<file path="src/rtl/riscv_pkg.sv">
// riscv_pkg: shared RV32I constants, reset PC and fetch FSM state type
package riscv_pkg;
  localparam int XLEN = 32;
  localparam int INSTR_BYTES = 4;
  localparam logic [XLEN-1:0] RESET_PC = 32'd4;
  localparam logic [XLEN-1:0] INSTR_NOP = 32'h00000033;
  typedef enum logic {BOOT, RUN} fetch_state_t;
endpackage

</file>
<file path="src/rtl/fetch_unit.sv">
// fetch_unit: fetch PC owner; imem_addr/imem_word to sync-read memory, stall/redirect in, if_instr/if_pc/if_valid/fetch_count to IF/ID
module fetch_unit
  import riscv_pkg::*;
(
  input  logic            clk,
  input  logic            rst,
  output logic [XLEN-1:0] imem_addr,
  input  logic [XLEN-1:0] imem_word,
  input  logic            stall,
  input  logic            redirect,
  input  logic [XLEN-1:0] redirect_pc,
  output logic [XLEN-1:0] if_instr,
  output logic [XLEN-1:0] if_pc,
  output logic            if_valid,
  output logic [XLEN-1:0] fetch_count
);
  fetch_state_t state_q, state_d;
  logic [XLEN-1:0] fpc_q, fpc_d, req_pc_q, req_pc_d, cnt_q, cnt_d, tgt;
  always_comb begin
    tgt = {redirect_pc[XLEN-1:2], 2'b00};
    imem_addr = redirect ? tgt : stall ? req_pc_q : fpc_q;
    if_valid = (state_q == RUN) & ~redirect;
    fpc_d = redirect ? tgt + XLEN'(INSTR_BYTES) : stall ? fpc_q : fpc_q + XLEN'(INSTR_BYTES);
    req_pc_d = redirect ? tgt : stall ? req_pc_q : fpc_q;
    state_d = (redirect | ~stall) ? RUN : state_q;
    cnt_d = cnt_q + XLEN'(if_valid & ~stall);
  end
  always_ff @(posedge clk) begin
    if (rst) begin
      fpc_q <= RESET_PC;
      req_pc_q <= RESET_PC;
      state_q <= BOOT;
      cnt_q <= '0;
    end else begin
      fpc_q <= fpc_d;
      req_pc_q <= req_pc_d;
      state_q <= state_d;
      cnt_q <= cnt_d;
    end
  end
  assign if_pc = req_pc_q;
  assign if_instr = imem_word;
  assign fetch_count = cnt_q;
endmodule

</file>
<file path="config.mk">
export PLATFORM = asap7
export DESIGN_NAME = fetch_unit
export DESIGN_NICKNAME = d
export VERILOG_FILES = /design/src/rtl/riscv_pkg.sv /design/src/rtl/fetch_unit.sv
export SDC_FILE = /design/constraint.sdc
export NUM_CORES = 1
export LEC_CHECK = 0
export BUFFER_PORTS_ARGS = -buffer_cell BUFx3_ASAP7_75t_R
export CAP_MARGIN = 10
export CORE_ASPECT_RATIO = 2
export CORE_UTILIZATION = 44
export CORNER = TC
export DETAILED_ROUTE_END_ITERATION = 8
export GPL_TIMING_DRIVEN = 0
export PLACE_DENSITY = 0.73
export SLEW_MARGIN = 20
export SYNTH_ARGS = -nofsm -noshare
export SYNTH_HDL_FRONTEND = slang
export SYNTH_SLANG_ARGS = --single-unit
export TNS_END_PERCENT = 30
</file>
<file path="constraint.sdc">
# times in ps, capacitances in fF
create_clock -name clk -period 370 [get_ports clk]
set_clock_uncertainty 20 [all_clocks]
set_input_delay 18.5 -clock clk [delete_from_list [all_inputs] [get_ports clk]]
set_output_delay 18.5 -clock clk [all_outputs]
set_load 1 [all_outputs]
</file>
# Yosys cells after proc, flatten, opt, wreduce, memory -nomap -nowiden

Cells that the tools add are included.

Bitwise gates (word level): 6
Mux-type cells: 4
Equal/unequal tests: 1
Add/sub/neg operators: 3

Operators by type and width:

| cell                                                             | number |
|---|---|
| 32-bit 2-to-1 mux                                                | 4 |
| 32-bit by 3-bit adder with 32-bit output (second input constant) | 2 |
| 32-bit adder                                                     | 1 |
| 1-bit by 32-bit AND with 32-bit output                           | 1 |
| 1-bit NOT with 32-bit output                                     | 1 |
| 2-bit by 1-bit != test with 1-bit output (second input constant) | 1 |
| 1-bit NOT                                                        | 2 |
| 1-bit AND                                                        | 1 |
| 1-bit OR                                                         | 1 |

Output and inout bits: 129
Bits of input ports: 68
Flip-flop bits (word level): 97

# Depth between registers and ports, before layout

Gate-level depths: netlist (run 1).

Depth in word-level cells: 4
Mapped depth: 10

# Worst setup path before layout (run 1)

No wires, ideal clock.

Path kind: flip-flop to flip-flop
Start point: reg state_q
End point: reg cnt_q[31], in the netlist fetch_count[31]
Slack: -7.1 ps
Arrival: 336.9 ps
Cell stages (with the launch flop): 9
Library setup time: 20.2 ps
Clock period less this slack: 377.1 ps
Cell sequence: DFFHQNx1 -> OR5x1 -> OR4x1 -> BUFx3 -> OR3x1 -> BUFx6f -> OR4x1 -> OAI21x1 -> AND3x2

Word-level cells in the longest chain between the ends: 3

Ends and longest elaborated chain:

| item                                   | RTL line         | source |
|---|---|---|
| start, declared                        | fetch_unit.sv:17 | `fetch_state_t state_q, state_d;` |
| start signal, assigned                 | fetch_unit.sv:37 | `state_q <= state_d;` |
| 1-bit AND                              | fetch_unit.sv:22 | `if_valid = (state_q == RUN) & ~redirect;` |
| 1-bit by 32-bit AND with 32-bit output | fetch_unit.sv:26 | `cnt_d = cnt_q + XLEN'(if_valid & ~stall);` |
| 32-bit adder                           | fetch_unit.sv:26 |  |
| end signal, assigned                   | fetch_unit.sv:38 | `cnt_q <= cnt_d;` |
| end, declared                          | fetch_unit.sv:18 | `logic [XLEN-1:0] fpc_q, fpc_d, req_pc_q, req_pc_d, cnt_q, cnt_d, tgt;` |

Every way passes these cells.
A chain may end at the register's enable or synchronous reset.

# Worst setup path in the final report (run 1)

Start point: reg cnt_q[1], in the netlist fetch_count[1]
End point: reg cnt_q[31], in the netlist fetch_count[31]

Word-level cells in the longest chain between the ends: 1

Ends and longest elaborated chain:

| item         | RTL line |
|---|---|
| 32-bit adder | fetch_unit.sv:26 |

Every way passes these cells.

==> impl_metrics.prom, run 1 <==
# TYPE chip_impl_metric gauge
chip_impl_info{name="run_status",value="complete, no violations"} 1
chip_impl_metric{name="clock_power_share",unit="%"} 30.4
chip_impl_metric{name="die_w",unit="µm"} 11.9
chip_impl_metric{name="critPathArrivalTime",unit="ps"} 398
chip_impl_info{name="cts_root_buffer",value="BUFx4_ASAP7_75t_R"} 1
chip_impl_metric{name="detailed_place.area",unit="µm²"} 105
chip_impl_metric{name="finalWirelength",unit="µm"} 2350
chip_impl_info{name="min-delay-path-class",value="primary input to register"} 1
chip_impl_metric{name="setup_viol",unit=""} 0
chip_impl_metric{name="ys_seq_elements",unit=""} 95
chip_impl_metric{name="postSynthNetCount",unit=""} 804
chip_impl_metric{name="fin_area",unit="µm²"} 113
chip_impl_metric{name="yosysSeqAreaShare",unit="%"} 32.1
chip_impl_metric{name="final_stage_net_count",unit=""} 1057
chip_impl_metric{name="grt_usage",unit="%"} 10.8
chip_impl_info{name="dr.max_layer_used",value="M5"} 1
chip_impl_metric{name="static-leakage-power",unit="nW"} 106
chip_impl_metric{name="worst-endpoint-required",unit="ps"} 405
chip_impl_metric{name="period_minus_slack",unit="ps"} 364
chip_impl_metric{name="area_delta_synth_final",unit="%"} 31.1
chip_impl_info{name="worstSetupStartpointType",value="register"} 1
chip_impl_metric{name="detail_route.iter0.violations",unit=""} 131
chip_impl_metric{name="ir_worst_vdd",unit="µV"} 2540
chip_impl_metric{name="core-area",unit="µm²"} 194
chip_impl_metric{name="syn_area",unit="µm²"} 86.4
chip_impl_metric{name="num_antenna_cells",unit=""} 0
chip_impl_info{name="crit_path_category",value="register to register"} 1
chip_impl_metric{name="pwr-share-comb",unit="%"} 24.7
chip_impl_metric{name="swShare",unit="%"} 27.7
chip_impl_info{name="cts_tree",value="done"} 1
chip_impl_metric{name="drt_pass1_iterations",unit=""} 4
chip_impl_info{name="timing.critical_path.to_type",value="register"} 1
chip_impl_metric{name="timing.max_cap.violations",unit=""} 0
chip_impl_metric{name="fp.dieArea",unit="µm²"} 260
chip_impl_metric{name="hold_violations",unit=""} 0
chip_impl_metric{name="insertion_delay",unit="ps"} 68
chip_impl_metric{name="initial_utilization",unit="%"} 44.6
chip_impl_metric{name="cts.sink_count",unit=""} 95
chip_impl_metric{name="asyncSetResetFlopFracSynth",unit="%"} 0
chip_impl_metric{name="wl_m3",unit="µm"} 1230
chip_impl_metric{name="routed_wire_length_per_instance",unit="µm"} 2.06
chip_impl_metric{name="die-height",unit="µm"} 21.8
chip_impl_metric{name="max_slew_margin",unit="%"} 67.0
chip_impl_metric{name="postSynthCellCount",unit=""} 736
chip_impl_metric{name="first_pass_grt_wire_length",unit="µm"} 3540
chip_impl_metric{name="final_min_period_over_clock_period",unit="%"} 98.3
chip_impl_metric{name="highest_clock_rate",unit="MHz"} 2750
chip_impl_metric{name="vias",unit=""} 7501
chip_impl_metric{name="via_count_of_the_first_global_routing_pass",unit=""} 7166
chip_impl_metric{name="post_synth_cell_types",unit=""} 33
chip_impl_metric{name="route.m4.wl",unit="µm"} 205
chip_impl_metric{name="grt_start_max_net_pins",unit=""} 20
chip_impl_metric{name="cts.reportedPaths.clkPinSlew",unit="ps"} 30
chip_impl_metric{name="synth_area_per_cell",unit="µm²"} 0.117
chip_impl_metric{name="detail_route.vias_per_cell",unit=""} 6.59
chip_impl_metric{name="layout-drive-gt1-share",unit="%"} 49.3
chip_impl_metric{name="cts-root-to-sink-buffers",unit=""} 2
chip_impl_metric{name="ios",unit=""} 197
chip_impl_metric{name="power_report.internal_total",unit="mW"} 0.528
chip_impl_metric{name="power.share.sequential",unit="%"} 44.9
chip_impl_metric{name="route.antenna.remaining_nets",unit=""} 0
chip_impl_metric{name="m2_wl",unit="µm"} 830
chip_impl_info{name="rsz0062_at_grt",value="true"} 1
chip_impl_metric{name="tritoncts.num_buffers",unit=""} 9
chip_impl_metric{name="overflow_left_after_global_routing",unit=""} 0
chip_impl_metric{name="std_cell_rows",unit=""} 73
chip_impl_metric{name="drc",unit=""} 0
chip_impl_metric{name="final.setup.tns",unit="ps"} 0
chip_impl_metric{name="count_of_synthesis_stage_warnings_from_yosys",unit=""} 1
chip_impl_metric{name="filler_cell_count",unit=""} 1083
chip_impl_info{name="ys_dominant_reg_cell",value="DFFHQNx1_ASAP7_75t_R"} 1
chip_impl_metric{name="hpwl",unit="µm"} 1790
chip_impl_metric{name="globalplace.congestion",unit=""} 0.586
chip_impl_metric{name="pwr_density_cell",unit="nW/µm²"} 6460
chip_impl_metric{name="numPortBuffers",unit=""} 161
chip_impl_metric{name="cts_max_level",unit=""} 3
chip_impl_metric{name="worst_pin_slew",unit="ps"} 106
chip_impl_metric{name="worst-path-max-fanout",unit=""} 10
chip_impl_metric{name="power.net_switching",unit="mW"} 0.203
chip_impl_metric{name="slew_violations",unit=""} 0
==> area by class of cell <==
cell class,instances,area [µm²],share of cell area [%]
clock inverters,2,0.190,0.167
multi-input cells,486,49.6,43.8
flip-flops and latches,95,27.7,24.5
clock buffers,13,2.07,1.83
inverters,79,3.46,3.05
plain buffers,74,5.60,4.94
well taps,146,4.26,3.76
repair buffers,244,20.4,18.0
==> what timing repair did <==
action                                  in CTS  in global routing
pin swaps                                    3                  5
resized for setup                            1                  2
hold buffers                                64                  2
hold endpoints to repair                    52                  2
setup buffers                                4                 13
endpoints found under the setup margin      34                 14
==> state kept, by name, indices dropped and copies added, names as in the netlist <==
name         flops
fpc_q           30
if_pc           32
fetch_count     32
state_q          1
==> layer usage <==
layer  vias to the layer above  GRT usage [%]
M4                         116           2.89
M6                           0              0
M3                         484           23.5
M7                           -              0
M2                        3956           22.3
M5                           0           3.22
M1                        2945              -
==> cells by family (layout without fill, tap and decap cells) <==
family	Yosys count	count (layout)	share of synthesized area, %
buffers and inverters	155	412	10.5
AO/OA/AOI/OAI	163	163	21.3
AND/OR/NAND/NOR	307	307	33.1
XOR/XNOR	16	16	2.97
flip-flops	95	95	32.1
==> power groups by stage <==
stage	registers, mW	clock network (mW)	logic, mW
floorplan	0.339	0	0.109
global placement	0.341	0	0.167
detailed placement	0.341	0	0.167
CTS	0.328	0.224	0.180
global route	0.329	0.232	0.188
finish	0.328	0.223	0.180
==> worst paths after layout <==
| check | startpoint | slack (ps) | cells after the start | to |
|---|---|---|---|---|
| setup / recovery | fetch_count[1] | 6 | 8 | fetch_count[31] |
| hold / removal | redirect_pc[2] | 2 | 5 | fpc_q[4] |
| setup reg to reg | fetch_count[1] | 6 | 8 | fetch_count[31] |
| hold reg to reg | fetch_count[16] | 38 | 1 | fetch_count[16] |
==> cell usage in the layout, fill, tap and decap left out <==
master,n
AND2x2_ASAP7_75t_R,71
AND3x1_ASAP7_75t_R,42
AND3x2_ASAP7_75t_R,2
AND4x1_ASAP7_75t_R,3
AND5x1_ASAP7_75t_R,2
AO21x1_ASAP7_75t_R,44
AO221x1_ASAP7_75t_R,3
AO222x2_ASAP7_75t_R,2
AO22x1_ASAP7_75t_R,1
AO32x1_ASAP7_75t_R,6
AOI211x1_ASAP7_75t_R,4
AOI21x1_ASAP7_75t_R,14
AOI22x1_ASAP7_75t_R,5
BUFx10_ASAP7_75t_R,1
BUFx2_ASAP7_75t_R,135
BUFx24_ASAP7_75t_R,2
BUFx3_ASAP7_75t_R,182
BUFx4_ASAP7_75t_R,9
BUFx6f_ASAP7_75t_R,2
DFFHQNx1_ASAP7_75t_R,95
INVx1_ASAP7_75t_R,79
INVx3_ASAP7_75t_R,1
INVx6_ASAP7_75t_R,1
NAND2x1_ASAP7_75t_R,64
NAND3x1_ASAP7_75t_R,14
NOR2x1_ASAP7_75t_R,22
NOR3x1_ASAP7_75t_R,3
OA211x2_ASAP7_75t_R,20
OA21x2_ASAP7_75t_R,20
OA222x2_ASAP7_75t_R,1
OA31x2_ASAP7_75t_R,3
OAI21x1_ASAP7_75t_R,40
OR2x2_ASAP7_75t_R,22
OR3x1_ASAP7_75t_R,42
OR4x1_ASAP7_75t_R,14
OR5x1_ASAP7_75t_R,6
XNOR2x2_ASAP7_75t_R,11
XOR2x2_ASAP7_75t_R,5
==> worst max-delay path, stage by stage (launching register included) <==
cell and delay, ps:
DFFHQNx1_ASAP7_75t_R 59, OR5x1_ASAP7_75t_R 53, OR4x1_ASAP7_75t_R 43, BUFx6f_ASAP7_75t_R 22, OR3x1_ASAP7_75t_R 32, BUFx6f_ASAP7_75t_R 23, OR4x1_ASAP7_75t_R 52, OAI21x1_ASAP7_75t_R 17
AND3x2_ASAP7_75t_R 29
==> per-stage QoR <==
stage | setup WS [ps] | power (mW) | utilization [%] | hold WS, ps | instances
CTS | 0.120 | 0.732 | 57.8 | 0.440 | 1124
detailed placement | -35.6 | 0.508 | 54.1 | 38.3 | 1043
global route | -2.02 | 0.748 | 58.5 | 0.636 | 1139
finish | 6.41 | 0.731 | 58.5 | 1.90 | 1139
floorplan | -7.06 | 0.448 | - | 19.9 | 736
global placement | -35.7 | 0.508 | 54.1 | 36.7 | 1043
==> cells in the mapped netlist, types with 5 or more instances <==
cell type             count  area, µm²
XOR2x2_ASAP7_75t_R        5      0.802
OA211x2_ASAP7_75t_R      20       2.33
AND2x2_ASAP7_75t_R       71       6.21
NAND3x1_ASAP7_75t_R      14       2.25
NOR2x1_ASAP7_75t_R       22       1.92
AO32x1_ASAP7_75t_R        6      0.700
BUFx2_ASAP7_75t_R        72       5.25
AO21x1_ASAP7_75t_R       44       3.85
OR4x1_ASAP7_75t_R        14       1.43
OR3x1_ASAP7_75t_R        42       3.67
AOI21x1_ASAP7_75t_R      14       1.63
OAI21x1_ASAP7_75t_R      40       4.67
OR2x2_ASAP7_75t_R        22       1.92
OR5x1_ASAP7_75t_R         6      0.700
XNOR2x2_ASAP7_75t_R      11       1.76
DFFHQNx1_ASAP7_75t_R     95       27.7
OA21x2_ASAP7_75t_R       20       2.04
INVx1_ASAP7_75t_R        79       3.46
AND3x1_ASAP7_75t_R       42       3.67
NAND2x1_ASAP7_75t_R      64       5.60
AOI22x1_ASAP7_75t_R       5      0.729
No activity file was read; power rests on OpenSTA's default activity.
==> run 2, diff against run 1 <==
Settings changed: PLACE_DENSITY 0.73 to 0.7.
Clock period 370 ps to 380 ps, I/O delays scaled along.
==> run 2 against run 1 <==
- final area shrank 1.4%
- sequential share of layout area rose by 0.35 points
- global-route usage grew 0.24 points
- utilization down 0.84 points
- worst setup slack gained 2.0 ps
- total power down 8.1%
- critical path depth unchanged
- via count barely moved
- clock power down 21%
- critical endpoint is now imem_addr[29]
==> impl_metrics.prom, run 2 (synthesis results as in run 1) <==
# TYPE chip_impl_metric gauge
chip_impl_info{name="layout_commonest_cell",value="BUFx3_ASAP7_75t_R"} 1
chip_impl_metric{name="numPortBuffers",unit=""} 161
chip_impl_metric{name="ir_worst_vdd",unit="µV"} 2310
chip_impl_info{name="timing.critical_path.to_type",value="output port"} 1
chip_impl_metric{name="fp.dieArea",unit="µm²"} 260
chip_impl_info{name="cts_tree",value="done"} 1
chip_impl_metric{name="highest_clock_rate",unit="MHz"} 2690
chip_impl_metric{name="post-route-worst-setup-slack",unit="ps"} 8.45
chip_impl_info{name="worstSetupStartpointType",value="primary input"} 1
chip_impl_metric{name="core-area",unit="µm²"} 194
chip_impl_metric{name="reg2reg_setup_slack",unit="ps"} 8
chip_impl_metric{name="final_stage_net_count",unit=""} 1046
chip_impl_metric{name="fin_area",unit="µm²"} 112
chip_impl_metric{name="critPathArrivalTime",unit="ps"} 333
chip_impl_metric{name="instances_no_fill",unit=""} 1127
chip_impl_metric{name="slew_violations",unit=""} 0
chip_impl_metric{name="routed_wire_length_per_instance",unit="µm"} 2.13
chip_impl_metric{name="detail_route.vias_per_cell",unit=""} 6.65
chip_impl_metric{name="hold_ws",unit="ps"} 1.64
chip_impl_metric{name="hold_violations",unit=""} 0
chip_impl_metric{name="die_w",unit="µm"} 11.9
chip_impl_info{name="run_status",value="complete, no violations"} 1
chip_impl_metric{name="tritoncts.num_buffers",unit=""} 9
chip_impl_metric{name="timing.max_cap.violations",unit=""} 0
chip_impl_metric{name="via_count_of_the_first_global_routing_pass",unit=""} 7143
chip_impl_info{name="crit_path_category",value="primary input to output port"} 1
chip_impl_metric{name="hpwl",unit="µm"} 1810
chip_impl_metric{name="crit_path_max_incr_delay",unit="ps"} 69
chip_impl_metric{name="grt_usage",unit="%"} 11.0
chip_impl_metric{name="finalWirelength",unit="µm"} 2400
chip_impl_info{name="cp_cell_sequence",value="BUFx3 -> BUFx3 -> BUFx2 -> BUFx2 -> BUFx2 -> BUFx2 -> OAI21x1 -> BUFx3"} 1
chip_impl_metric{name="std_cell_rows",unit=""} 73
chip_impl_info{name="timing.rr.start",value="fetch_count[1]"} 1
chip_impl_metric{name="num_antenna_cells",unit=""} 0
chip_impl_metric{name="cell_depth_of_the_worst_min_delay_path",unit=""} 5
chip_impl_metric{name="worst-path-max-fanout",unit=""} 19
chip_impl_info{name="min-delay-path-class",value="primary input to register"} 1
chip_impl_metric{name="static-leakage-power",unit="nW"} 102
chip_impl_info{name="slowest_cell_on_the_critical_path",value="BUFx2_ASAP7_75t_R"} 1
chip_impl_metric{name="setup_viol",unit=""} 0
chip_impl_metric{name="drt_pass1_iterations",unit=""} 4
chip_impl_metric{name="vias",unit=""} 7498
chip_impl_metric{name="final_min_period_over_clock_period",unit="%"} 97.8
chip_impl_metric{name="ios",unit=""} 197
chip_impl_metric{name="pwr_density_cell",unit="nW/µm²"} 6020
chip_impl_info{name="mostFrequentLayoutCells",value="173 x BUFx3_ASAP7_75t_R, 133 x BUFx2_ASAP7_75t_R, 95 x DFFHQNx1_ASAP7_75t_R, 79 x INVx1_ASAP7_75t_R, 71 x AND2x2_ASAP7_75t_R"} 1
chip_impl_info{name="worstHoldStart",value="redirect_pc[22]"} 1
chip_impl_metric{name="cts_max_level",unit=""} 3
chip_impl_metric{name="die-height",unit="µm"} 21.8
chip_impl_metric{name="worst-endpoint-required",unit="ps"} 341
chip_impl_metric{name="dp_cells",unit=""} 1043
chip_impl_metric{name="detailed_place.area",unit="µm²"} 105
chip_impl_info{name="critPathMostFrequentCell",value="BUFx2_ASAP7_75t_R"} 1
chip_impl_metric{name="globalplace.congestion",unit=""} 0.589
chip_impl_metric{name="overflow_left_after_global_routing",unit=""} 0
chip_impl_info{name="rsz0062_at_grt",value="false"} 1
chip_impl_metric{name="place_worst_setup_slack",unit="ps"} -27.4
chip_impl_info{name="cts_root_buffer",value="BUFx4_ASAP7_75t_R"} 1
chip_impl_metric{name="first_pass_grt_wire_length",unit="µm"} 3590
chip_impl_metric{name="insertion_delay",unit="ps"} 69
chip_impl_info{name="reg2reg_to",value="fetch_count[31]"} 1
chip_impl_metric{name="cts.reportedPaths.clkPinSlew",unit="ps"} 30
chip_impl_metric{name="period_minus_slack",unit="ps"} 372
chip_impl_metric{name="drc",unit=""} 0
chip_impl_metric{name="reg2reg_depth",unit=""} 8
chip_impl_metric{name="max_slew_margin",unit="%"} 65.8
chip_impl_metric{name="fin_total_pwr",unit="mW"} 0.672
chip_impl_metric{name="final.setup.tns",unit="ps"} 0
chip_impl_metric{name="layout-drive-gt1-share",unit="%"} 48.7
chip_impl_metric{name="initial_utilization",unit="%"} 44.6
chip_impl_metric{name="worst_pin_slew",unit="ps"} 109
chip_impl_metric{name="cts-root-to-sink-buffers",unit=""} 2
chip_impl_metric{name="grt_start_max_net_pins",unit=""} 20
chip_impl_info{name="hold_path_end",value="if_pc[22]"} 1
chip_impl_metric{name="utilization_after_layout",unit="%"} 57.6
chip_impl_metric{name="area_delta_synth_final",unit="%"} 29.2
chip_impl_metric{name="cts.sink_count",unit=""} 95
chip_impl_metric{name="detail_route.iter0.violations",unit=""} 154
chip_impl_metric{name="route.antenna.remaining_nets",unit=""} 0
-- run 2: worst max-delay path by stage --
stage               slack [ps]  depth (start not counted)            from              end
global placement           -27                          9        redirect        fpc_q[18]
finish                       8                          8        redirect    imem_addr[29]
global route               0.2                          7  fetch_count[8]  fetch_count[31]
floorplan                    3                          8         state_q  fetch_count[31]
detailed placement         -27                          9        redirect        fpc_q[18]
CTS                          3                          8  fetch_count[1]  fetch_count[31]
-- run 2: layout make-up --
type / count / area, µm²
Fill cell: 1113 / 82.1
Multi-Input combinational cell: 486 / 49.6
Sequential cell: 95 / 27.7
Timing Repair Buffer: 233 / 19.4
Buffer: 74 / 5.53
Tap cell: 146 / 4.26
Inverter: 79 / 3.46
Clock buffer: 11 / 1.33
Clock inverter: 3 / 0.321
-- run 2: critical path: cells and delay by family --
| kind | cells | cell delay (ps) |
|---|---|---|
| buffers and inverters | 7 | 278 |
| AO/OA/AOI/OAI | 1 | 22 |
-- run 2: report_power, final --
group	internal (mW)	leakage [nW]	switching [mW]
Sequential	0.308	21.2	0.0115
Combinational	0.0942	79.1	0.0815
Clock	0.0702	2.10	0.107
-- run 2: metal layers --
metal | global-route usage (%) | vias to the layer above | wire (µm)
M6 | 0 | 0 | 0
M5 | 3.62 | 0 | 102
M7 | 0 | - | 0
M4 | 3.07 | 121 | 209
M1 | - | 2922 | -
M3 | 23.5 | 504 | 1230
M2 | 23.1 | 3951 | 857
-- run 2: timing repair --
action | CTS | global route
endpoints found under the hold margin | 52 | 2
setup buffers | 2 | 6
pin swaps | 1 | 0
resized for setup | 1 | 0
hold buffers | 62 | 2
endpoints found under the setup margin | 31 | 4
